==> config.mk <==
export PLATFORM = asap7
export DESIGN_NAME = shift_ctrl
export DESIGN_NICKNAME = d
export VERILOG_FILES = /design/src/rtl/shift_ctrl.sv
export SDC_FILE = /design/constraint.sdc
export NUM_CORES = 1
export LEC_CHECK = 0
export BUFFER_PORTS_ARGS = -buffer_cell BUFx2_ASAP7_75t_R
export CAP_MARGIN = 10
export CORE_AREA = 2 2 6.1 6.3
export CORNER = BC
export CTS_CLUSTER_SIZE = 14
export DETAILED_ROUTE_END_ITERATION = 6
export DIE_AREA = 0 0 8.1 8.3
export GPL_TIMING_DRIVEN = 0
export MAX_ROUTING_LAYER = M5
export PLACE_DENSITY = 0.79
export SETUP_SLACK_MARGIN = 2.0
export SKIP_LAST_GASP = 1
export SYNTH_ARGS = -nofsm -noshare
export SYNTH_HDL_FRONTEND = slang
export SYNTH_SLANG_ARGS = --single-unit
==> constraint.sdc <==
# times in ps, capacitances in fF
create_clock -name fastClk -period 255 [get_ports fastClk]
set_clock_uncertainty 10 [all_clocks]
set_input_delay 25.5 -clock fastClk [delete_from_list [all_inputs] [get_ports fastClk]]
set_output_delay 25.5 -clock fastClk [all_outputs]
set_load 2 [all_outputs]
==> src/rtl/shift_ctrl.sv <==
// Serial-to-parallel framing controller with a valid/ready word handshake and a sticky overflow flag.
// Define SHIFT_CTRL_PARITY_EN to add a trailing even-parity bit per word and the parityErr check.
module shift_ctrl #(
   parameter int unsigned DATA_WIDTH = 4
) (
   input  logic                                 fastClk,
   input  logic                                 resetN,
   input  logic                                 start,
   input  logic                                 bitIn,
   input  logic                                 bitValid,
   input  logic                                 wordReady,
   input  logic                                 clearErr,
   output logic [DATA_WIDTH-1:0]                wordOut,
   output logic                                 wordValid,
   output logic                                 busy,
   output logic [$clog2(DATA_WIDTH+1)-1:0]      bitCount,
   output logic                                 overflow,
   output logic                                 parityErr
);

   localparam int unsigned CW = $clog2(DATA_WIDTH + 1);
   localparam logic [CW-1:0] LAST = CW'(DATA_WIDTH - 1);

`ifdef SHIFT_CTRL_PARITY_EN
   typedef enum logic [1:0] {IDLE, SHIFT, PARITY, HOLD} state_t;
`else
   typedef enum logic [1:0] {IDLE, SHIFT, HOLD} state_t;
`endif

   state_t                state_q, state_d;
   logic [DATA_WIDTH-1:0] shift_q, shift_d;
   logic [CW-1:0]         cnt_q, cnt_d;
   logic                  valid_q, valid_d;
   logic                  busy_q, busy_d;
   logic                  ovf_q, ovf_d;

   always_ff @(posedge fastClk or negedge resetN) begin
      if (!resetN) state_q <= IDLE;
      else         state_q <= state_d;
   end

   always_comb begin
      state_d = state_q;
      case (state_q)
         IDLE:  if (start) state_d = SHIFT;
         SHIFT: if (bitValid && cnt_q == LAST) begin
`ifdef SHIFT_CTRL_PARITY_EN
            state_d = PARITY;
`else
            state_d = HOLD;
`endif
         end
`ifdef SHIFT_CTRL_PARITY_EN
         PARITY: if (bitValid) state_d = HOLD;
`endif
         HOLD:  if (wordReady) state_d = start ? SHIFT : IDLE;
         default: state_d = IDLE;
      endcase
   end

   always_comb begin
      shift_d = shift_q;
      cnt_d   = cnt_q;
      case (state_q)
         IDLE: if (start) begin
            shift_d = '0;
            cnt_d   = '0;
         end
         SHIFT: if (bitValid) begin
            shift_d = {shift_q[DATA_WIDTH-2:0], bitIn};
            cnt_d   = cnt_q + CW'(1);
         end
         HOLD: if (wordReady && start) begin
            shift_d = '0;
            cnt_d   = '0;
         end
         default: ;
      endcase
      // Set has priority over clear, including on the accepting cycle.
      ovf_d = clearErr ? 1'b0 : ovf_q;
      if (state_q == HOLD && bitValid) ovf_d = 1'b1;
      valid_d = (state_d == HOLD);
`ifdef SHIFT_CTRL_PARITY_EN
      busy_d  = (state_d == SHIFT) || (state_d == PARITY);
`else
      busy_d  = (state_d == SHIFT);
`endif
   end

   always_ff @(posedge fastClk or negedge resetN) begin
      if (!resetN) begin
         shift_q <= '0;
         cnt_q   <= '0;
         valid_q <= 1'b0;
         busy_q  <= 1'b0;
         ovf_q   <= 1'b0;
      end else begin
         shift_q <= shift_d;
         cnt_q   <= cnt_d;
         valid_q <= valid_d;
         busy_q  <= busy_d;
         ovf_q   <= ovf_d;
      end
   end

`ifdef SHIFT_CTRL_PARITY_EN
   logic perr_q, perr_d;

   always_comb begin
      perr_d = perr_q;
      if (state_q == PARITY && bitValid) perr_d = (^shift_q) ^ bitIn;
      else if (state_q == HOLD && wordReady) perr_d = 1'b0;
   end

   always_ff @(posedge fastClk or negedge resetN) begin
      if (!resetN) perr_q <= 1'b0;
      else         perr_q <= perr_d;
   end

   assign parityErr = perr_q;
`else
   assign parityErr = 1'b0;
`endif

   assign wordOut   = shift_q;
   assign wordValid = valid_q;
   assign busy      = busy_q;
   assign bitCount  = cnt_q;
   assign overflow  = ovf_q;

endmodule

==> results of run 1 <==
## logic make-up (layout without fill, tap and decap cells)
kind of cell	after synthesis	in the layout	synth area share
buffers and inverters	18	40	0.135
AOI/OAI and AO/OA	13	13	0.211
and+or+nand+nor	14	14	0.169
DFF	10	10	0.474
other	2	11	0.0109
## flip-flops by register name, indices dropped and copies added (netlist names)
| name | flops |
|---|---|
| overflow | 1 |
| bitCount | 3 |
| wordOut | 4 |
| state_q | 2 |
## critical path, cell delays in order (launching register included)
cell and delay [ps]:
DFFASRHQNx1 43, BUFx6f 18, AND3x1 25, AO21x1 16
BUFx6f 16, AO221x2 21
## per-layer routing
| metal | vias to the layer above | track usage | part of all wire |
|---|---|---|---|
| M3 | 36 | 0.0613 | 0.46 |
| M7 | - | - | 0 |
| M2 | 321 | 0.0519 | 0.31 |
| M4 | 19 | 0.0240 | 0.094 |
| M5 | 0 | 0.0292 | 0.13 |
| M1 | 236 | - | - |
| M6 | 0 | - | 0 |
## worst paths after layout
check                           startpoint     endpoint  slack [ps]  depth (start not counted)
worst max register to register  state_q[0]  bitCount[1]          94                          5
max in group asynchronous           resetN  bitCount[2]         216                          3
worst min-delay path              clearErr     overflow           1                          3
worst max-delay path            state_q[0]  bitCount[1]          94                          5
min in group asynchronous           resetN     overflow           8                          3
worst min register to register  wordOut[3]   wordOut[3]          30                          1
## cell type report
class / count / area, um^2 / share of cell area
clock buffer: 3 / 0.219 / 0.0201
tap: 30 / 0.875 / 0.0804
multi-input combinational: 27 / 3.05 / 0.280
buffer: 4 / 0.452 / 0.0416
sequential: 10 / 3.79 / 0.349
inverter: 14 / 0.627 / 0.0576
timing repair buffer: 19 / 1.39 / 0.127
tie: 11 / 0.481 / 0.0442
## cells in the mapped netlist
cell,n,area share
AO32x1,1,0.015
OA21x2,1,0.013
AND4x1,2,0.026
AOI22x1,1,0.018
AND3x1,3,0.033
NAND2x1,3,0.033
BUFx6f,2,0.036
INVx2,1,0.0073
TIELOx1,1,0.0055
DFFASRHQNx1,10,0.47
AO21x1,1,0.011
AND2x2,1,0.011
AO33x2,1,0.018
OR3x1,1,0.011
OAI22x1,4,0.073
NAND2x2,1,0.018
NOR2x1,2,0.022
OR3x4,1,0.016
BUFx2,1,0.0091
TIEHIx1,1,0.0055
AO221x2,1,0.020
OAI21x1,3,0.044
INVx1,13,0.071
BUFx3,1,0.011
## placed cells by master, fill, tap and decap left out
master / count
BUFx2: 23
INVx1: 13
DFFASRHQNx1: 10
TIEHIx1: 10
OAI22x1: 4
AND3x1: 3
OAI21x1: 3
NAND2x1: 3
BUFx6f: 2
NOR2x1: 2
AND4x1: 2
BUFx3: 1
INVx2: 1
AO33x2: 1
NAND2x2: 1
OA21x2: 1
OR3x4: 1
AO21x1: 1
AO221x2: 1
OR3x1: 1
AND2x2: 1
AOI22x1: 1
AO32x1: 1
TIELOx1: 1
## where the power goes
part	leakage, nW	switching, mW	internal (mW)
logic	3.64	0.0854	0.0820
registers	1.10	0.0282	0.0866
clock network	0.130	0.0187	0.0158
total	4.86	0.132	0.184
==> impl_results.md, run 1 <==
* Status: finished clean
* Postcts setup bufs at 0
* CTS buffer count at 3
* Core Area at 16.2 um^2
* Sequential share of the synthesized area at 0.474
* # DRC at 0
* First drt pass iteration count at 2
* M4 routed WL at 16 um
* Die width at 8.10 um
* F_max at 6190 MHz
* Hold slack final at 1.10 ps
* GPL Wtd Cong at 0.556
* # rows at 15
* Avg Synthesized Cell Area at 0.140 um^2
* Mapped Area at 8.00 um^2
* Critical path peak fanout at 9
* Drt total wl at 170 um
* Share of layout cells above drive strength 1 at 0.375
* Worst setup EP type: flip-flop
* # resized after CTS at 0
* Total power at 0.317 mW
* Gr ovfl total at 0
* Power per cell area at 29100 mW/mm^2
* Post-route ant nets at 0
* WL/cell at 1.44 um
* Pre-CTS setup slack at 95.3 ps
* Largest net degree at the start of global routing at 11
* Port-buffer cells at 16
* Slew headroom at 0.868
* Worst skew pair latency at 29 ps
* DRT M2 WL at 52 um
* Peak VDD IR at 4.98 mV
* RSZ-0062 raised after global routing: false
* Total Routing Usage GR at 0.0433
* Worst setup path category: flip-flop to flip-flop
* Crit share post-route at 0.633
* 1st-iter DRT viols at 16
* Total number of vias at 612
* Slew Viols, Final at 0
* Util after Layout at 0.672
* NumNets Final at 97
* CP arrival at 168 ps
* Slew @ Worst Pin at 42.4 ps
* Final Non-Filler Cells at 118
* Fin. Hold Viols at 0
* Design area at 10.9 um^2
* Hpwl dp at 138 um
* WL M3 at 78 um
* Leak at 4.86 nW
* Ant. Diodes at 0
* Yosys cell types at 24
* Post-CTS Hold Buffers at 3
* Worst setup SP type: flip-flop
* Mapped Cells at 57
* DP Area at 10.4 um^2
* Yosys reg bits at 10
* Number of H-tree levels at 1
* WP data required at 262 ps
* Die area at 67.2 um^2
* CTS tree: built
* Final WS setup at 93.5 ps
* Vias/cell at 5.19
* Sink Count at 10
* Placed cells at 112
* Effective utilization at floorplan at 0.495
* Reg clk slew, reported paths at 13 ps
* Worst Hold Class: primary input to flip-flop
* Die extent in y at 8.30 um
* Ports at 18
* Number of global-route vias before repair at 596
* Syn. warnings at 1
* Final number of setup-violating endpoints at 0
* Area Overhead vs Synth at 35.9%
* Max-cap violations at 0
* Number of fillers in the final layout at 94
* CTS Buffer Depth at 2
* Tmin final at 161 ps
* Global-route wire length before repair at 273 um
* Setup TNS at 0 ps
* Root buf cell: BUFx2
No activity file was read; power rests on OpenSTA's default activity.
==> inputs of run 2 (changes only) <==
CORE_AREA = default   (was 2 2 6.1 6.3)
CORE_ASPECT_RATIO = 1.1   (was default)
CORE_MARGIN = 2   (was default)
CORE_UTILIZATION = 45   (was default)
DIE_AREA = default   (was 0 0 8.1 8.3)
PLACE_DENSITY = 0.77   (was 0.79)
clock period = 138 ps   (was 255 ps; I/O delays follow)
==> impl_results.md, run 2 (same netlist as run 1, synthesis figures left out) <==
* Die extent in y at 8.42 um (+1.5%)
* WP data required at 155 ps (-107 ps)
* Util after Layout at 0.826 (+0.153)
* Number of fillers in the final layout at 67 (-29%)
* CP arrival at 171 ps (+3 ps)
* Die area at 67.6 um^2 (+0.49%)
* Hpwl dp at 132 um (-4.1%)
* Global-route wire length before repair at 320 um (+17%)
* Worst setup SP type: flip-flop
* Final Non-Filler Cells at 140 (+19%)
* Critical path peak fanout at 7 (-2)
* GPL Wtd Cong at 0.579 (+4.2%)
* CTS Buffer Depth at 2 (unchanged)
* Fin. Hold Viols at 0 (unchanged)
* WL/cell at 1.45 um (+0.65%)
* Crit path largest cell delay at 44 ps (about the same)
* Total power at 0.748 mW (+140%)
* Worst setup EP type: flip-flop
* Drt total wl at 203 um (+19%)
* Tmin final at 154 ps (-7.42 ps)
* Number of global-route vias before repair at 692 (+16%)
* Crit-path cells: BUFx6f > NAND2x2 > OAI21x1 > AO21x1 > BUFx6f > AO221x2
* Area Overhead vs Synth at 64.7%
* F_max at 6490 MHz (+4.8%)
* Gr ovfl total at 0 (unchanged)
* First drt pass iteration count at 2 (unchanged)
* Final WS setup at -16.1 ps (-110 ps)
* Power per cell area at 56700 mW/mm^2 (+95%)
* Final number of setup-violating endpoints at 9 (+9)
* Total Routing Usage GR at 0.0480 (+0.00463)
* WL M3 at 104 um (+33%)
* Core Area at 16.0 um^2 (-1.4%)
* Design area at 13.2 um^2 (+21%)
* Setup TNS at -126 ps (-126 ps)
* Post-route ant nets at 0 (unchanged)
* Ports at 18 (unchanged)
* Slew Viols, Final at 0 (unchanged)
* 1st-iter DRT viols at 24 (+8)
* CP dominant cell by count: BUFx6f
* # rows at 15 (unchanged)
* Slew headroom at 0.897 (+0.0296)
* Commonest non-fill, non-tap cells in the layout: BUFx2 (25), BUFx3 (19), INVx1 (12)
* Placed cells at 112 (unchanged)
* Slew @ Worst Pin at 32.9 ps (-9.47 ps)
* CP max stage cell: DFFASRHQNx1
* Failing checks: setup timing
* Status: finished with violations
* Worst skew pair latency at 29 ps (about the same)
* RSZ-0062 raised after global routing: true
* Total number of vias at 695 (+14%)
* Worst Hold Class: primary input to flip-flop
* M4 routed WL at 16 um (unchanged)
* Worst setup path category: flip-flop to flip-flop
* Vias/cell at 4.96 (-4.3%)
* Port-buffer cells at 16 (unchanged)
* Peak VDD IR at 13.0 mV (+160%)
* Die width at 8.02 um (-0.98%)
* Effective utilization at floorplan at 0.501 (+0.00678)
* Root buf cell: BUFx2
* DP Area at 10.6 um^2 (+1.1%)
* P_int at 0.467 mW (+150%)
* Crit share post-route at 1.12 (+0.483)
* CTS tree: built
* NumNets Final at 118 (+22%)
* Clock network fraction of total power at 0.135 (+0.026)
* Share of layout cells above drive strength 1 at 0.527 (+0.152)
* Combinational share of power at 0.595 (+0.066)
* Ant. Diodes at 0 (unchanged)
* Sw frac at 0.376 (-0.0419)
* Sink Count at 10 (unchanged)
* Reg clk slew, reported paths at 15 ps (+2 ps)
* Top sig layer: M5
* Number of H-tree levels at 1 (unchanged)
* Max reg flops at 4 (unchanged)
* # DRC at 0 (unchanged)
* DRT M2 WL at 72 um (+38%)
* Sw Pwr at 0.281 mW (+110%)
* Leak at 7.12 nW (+46%)
* Most common cell after layout, fill and taps aside: BUFx2
* Sequential share of power at 0.270 (-0.092)
* Max-cap violations at 0 (unchanged)
* CTS buffer count at 3 (unchanged)
* Largest net degree at the start of global routing at 11 (unchanged)
run 2: cell types whose count changed in the layout (fill, tap and decap cells not counted):
cell    delta
AND3x4     +2
INVx3      +1
AND3x1     -2
BUFx6f     +1
BUFx2      +2
INVx1      -1
BUFx3     +18
BUFx8      +1
run 2: final cells by class:
cell class | instances | area [um^2] | share of cell area
buffer | 4 | 0.452 | 0.0343
clock buffer | 4 | 0.394 | 0.0299
inverter | 14 | 0.656 | 0.0498
multi-input combinational | 27 | 3.28 | 0.249
sequential | 10 | 3.79 | 0.288
tap | 30 | 0.875 | 0.0664
tie | 11 | 0.481 | 0.0365
timing repair buffer | 40 | 3.25 | 0.247
run 2: layer usage:
metal | global-route usage | vias to the layer above
M7 | - | -
M6 | - | 0
M5 | 0.0169 | 0
M4 | 0.0183 | 11
M3 | 0.0724 | 39
M2 | 0.0725 | 366
M1 | - | 279
run 2: worst max-delay path: cells and delay by family, from the launching register on:
kind / cells / cell delay [ps]
compound gates: 3 / 53
buf+inv: 2 / 34
flops: 1 / 44
simple gates: 1 / 9
run 2: metrics by stage:
stage               hold slack, ps  setup slack, ps
floorplan                    -13.1            -12.5
global placement              8.56            -17.6
detailed placement            8.61            -18.4
CTS                           5.89            -17.0
global route                  6.41            -19.7
finish                        5.90            -16.1
run 2: worst paths after layout:
kind | startpoint | to | slack [ps] | cells after the start
max | state_q[0] | bitCount[1] | -16 | 6
min | bitValid | overflow | 6 | 3
max reg2reg | state_q[0] | bitCount[1] | -16 | 6
min reg2reg | wordOut[3] | wordOut[3] | 30 | 1
max in group asynchronous | resetN | wordOut[0] | 99 | 4
min in group asynchronous | resetN | state_q[0] | 7 | 4
run 2: power by group through the flow:
| stage | sequential (mW) | clock (mW) | combinational (mW) |
|---|---|---|---|
| 2_1_floorplan | 0.209 | 0 | 0.239 |
| 3_3_place_gp | 0.213 | 0 | 0.311 |
| 3_5_place_dp | 0.214 | 0 | 0.312 |
| 4_1_cts | 0.203 | 0.101 | 0.410 |
| 5_1_grt | 0.204 | 0.107 | 0.464 |
| 6_report | 0.202 | 0.101 | 0.445 |
run 2: repair_timing:
action	CTS	global route
hold endpoints to repair	13	0
hold buffers	9	0
gates resized for setup	7	2
endpoints found under the setup margin	14	14
setup buffers	11	5
pin swaps	3	6
==> inputs of run 3 (changes only) <==
CORE_ASPECT_RATIO = default   (was 1.1)
==> impl_results.md, run 3 (same netlist as run 1, synthesis figures left out) <==
* DRT M2 WL at 59 um (-18%)
* Ant. Diodes at 0 (unchanged)
* Final number of setup-violating endpoints at 9 (unchanged)
* Die width at 8.22 um (+2.4%)
* First drt pass iteration count at 2 (unchanged)
* Largest net degree at the start of global routing at 11 (unchanged)
* Slew Viols, Final at 0 (unchanged)
* Sequential share of power at 0.299 (+0.029)
* GPL Wtd Cong at 0.512 (-12%)
* Number of fillers in the final layout at 85 (+27%)
* Total number of vias at 690 (-0.72%)
* # DRC at 0 (unchanged)
* Worst setup SP type: flip-flop
* Vias/cell at 5.11 (+3.0%)
* Critical path peak fanout at 7 (unchanged)
* Status: finished with violations
* Worst setup EP type: flip-flop
* Worst Hold Class: primary input to flip-flop
* Commonest non-fill, non-tap cells in the layout: BUFx2 (25), BUFx3 (15), INVx1 (12)
* Sw frac at 0.396 (+0.0199)
* R2R setup slack at -16 ps (about the same)
* Max reg flops at 4 (unchanged)
* Number of global-route vias before repair at 645 (-6.8%)
* Drt total wl at 187 um (-7.9%)
* Share of layout cells above drive strength 1 at 0.505 (-0.0225)
* M4 routed WL at 15 um (-6.3%)
* CP max stage cell: DFFASRHQNx1
* Top sig layer: M5
* Slew headroom at 0.897 (about the same)
* Ports at 18 (unchanged)
* F_max at 6510 MHz (+0.30%)
* Power per cell area at 53400 mW/mm^2 (-5.9%)
* Final WS setup at -15.6 ps (+0.457 ps)
* CTS tree: built
* Effective utilization at floorplan at 0.475 (-0.0260)
* Worst setup path category: flip-flop to flip-flop
* Total power at 0.676 mW (-9.6%)
* RR Startpoint: state_q[0]
* Combinational share of power at 0.605 (+0.010)
* Crit share post-route at 1.11 (-0.00331)
* CTS buffer count at 3 (unchanged)
* Peak VDD IR at 13.2 mV (+1.4%)
* Tmin final at 154 ps (-0.457 ps)
* Post-route ant nets at 0 (unchanged)
* Crit path largest cell delay at 43 ps (about the same)
* # rows at 15 (unchanged)
* Slew @ Worst Pin at 32.9 ps (-0.0244 ps)
* Hold endpoint: overflow
* Hold slack final at 6.51 ps (+0.609 ps)
* Reg2reg path depth at 5 (-1)
* Leak at 6.70 nW (-5.8%)
* Sw Pwr at 0.268 mW (-4.8%)
* WP data required at 145 ps (-10 ps)
* Max-cap violations at 0 (unchanged)
* WL/cell at 1.39 um (-4.5%)
* Worst hold start: bitValid
* Clock network fraction of total power at 0.096 (-0.039)
* Global-route wire length before repair at 293 um (-8.4%)
* Hold path cells at 3 (unchanged)
* Port-buffer cells at 16 (unchanged)
* Design area at 12.7 um^2 (-3.9%)
* Failing checks: setup timing
* Die area at 67.5 um^2 (about the same)
* Core Area at 16.8 um^2 (+5.5%)
* Worst r2r dst: bitCount[1]
* Hpwl dp at 128 um (-3.2%)
* CP arrival at 160 ps (-10 ps)
* CP dominant cell by count: BUFx6f
* Gr ovfl total at 0 (unchanged)
* CP Buf/Inv Count at 2 (unchanged)
* RSZ-0062 raised after global routing: true
* Crit-path cells: BUFx6f > AND3x4 > AO21x1 > BUFx6f > AO221x2
* NumNets Final at 114 (-3.4%)
* WL M3 at 91 um (-13%)
* Number of H-tree levels at 1 (unchanged)
* P_int at 0.409 mW (-12%)
* Most common cell after layout, fill and taps aside: BUFx2
* Fin. Hold Viols at 0 (unchanged)
* Top delay family on crit path: flip-flops
* DP Area at 10.6 um^2 (unchanged)
* Total Routing Usage GR at 0.0456 (-0.00241)
* Worst skew pair latency at 29 ps (about the same)
* CTS Buffer Depth at 2 (unchanged)
* Area Overhead vs Synth at 58.3%
* Sink Count at 10 (unchanged)
* Reg clk slew, reported paths at 14 ps (-2 ps)
* 1st-iter DRT viols at 33 (+38%)
* Die extent in y at 8.22 um (-2.4%)
* Root buf cell: BUFx2
[run 3: changes by cell type in the layout (fill, tap and decap cells not counted), sizes merged]
cell	delta
BUF	-5
[run 3: how the worst max path moves through the flow]
stage / depth (start not counted) / start / slack (ps) / endpoint
floorplan: 5 / state_q[0] / -13 / bitCount[1]
global placement: 6 / state_q[0] / -18 / bitCount[1]
detailed placement: 6 / state_q[0] / -19 / bitCount[1]
CTS: 6 / state_q[0] / -18 / bitCount[1]
global route: 6 / state_q[0] / -19 / bitCount[1]
finish: 5 / state_q[0] / -16 / bitCount[1]
[run 3: cell type report]
type	instances	area [um^2]	area share
sequential	10	3.79	0.299
multi-input combinational	27	3.28	0.259
timing repair buffer	36	2.90	0.229
tap	30	0.875	0.0690
inverter	14	0.671	0.0529
tie	11	0.481	0.0380
buffer	4	0.452	0.0357
clock buffer	3	0.219	0.0173
[run 3: routing by layer]
layer | vias up | track usage
M7 | - | -
M6 | 0 | -
M5 | 0 | 0.0257
M4 | 17 | 0.0145
M3 | 39 | 0.0683
M2 | 364 | 0.0636
M1 | 270 | -
[run 3: power groups by stage]
stage	Sequential [mW]	Combinational [mW]	Clock, mW
final	0.202	0.409	0.0652
after global placement	0.213	0.310	0
after CTS	0.206	0.387	0.0659
after floorplan	0.209	0.239	0
after detailed placement	0.213	0.313	0
after global routing	0.204	0.426	0.0699
[run 3: worst min-delay path: stages]
cell and delay, ps:
BUFx2 14, AO32x1 17, BUFx2 13
[run 3: metrics by stage]
step | worst slack (ps) | TNS, ps | utilization | cells
after floorplan | -12.5 | -73.0 | - | 66
after global placement | -18.3 | -114 | 0.627 | 112
after detailed placement | -19.1 | -119 | 0.627 | 112
after CTS | -17.6 | -132 | 0.738 | 133
after global routing | -19.1 | -148 | 0.752 | 135
final | -15.6 | -114 | 0.752 | 135
[run 3: what timing repair did]
action | in CTS | in global routing
hold buffers | 8 | 0
setup buffers | 10 | 3
pin swaps | 3 | 2
gates resized for setup | 7 | 2
endpoints found under the setup margin | 13 | 13
hold endpoints to repair | 13 | 0
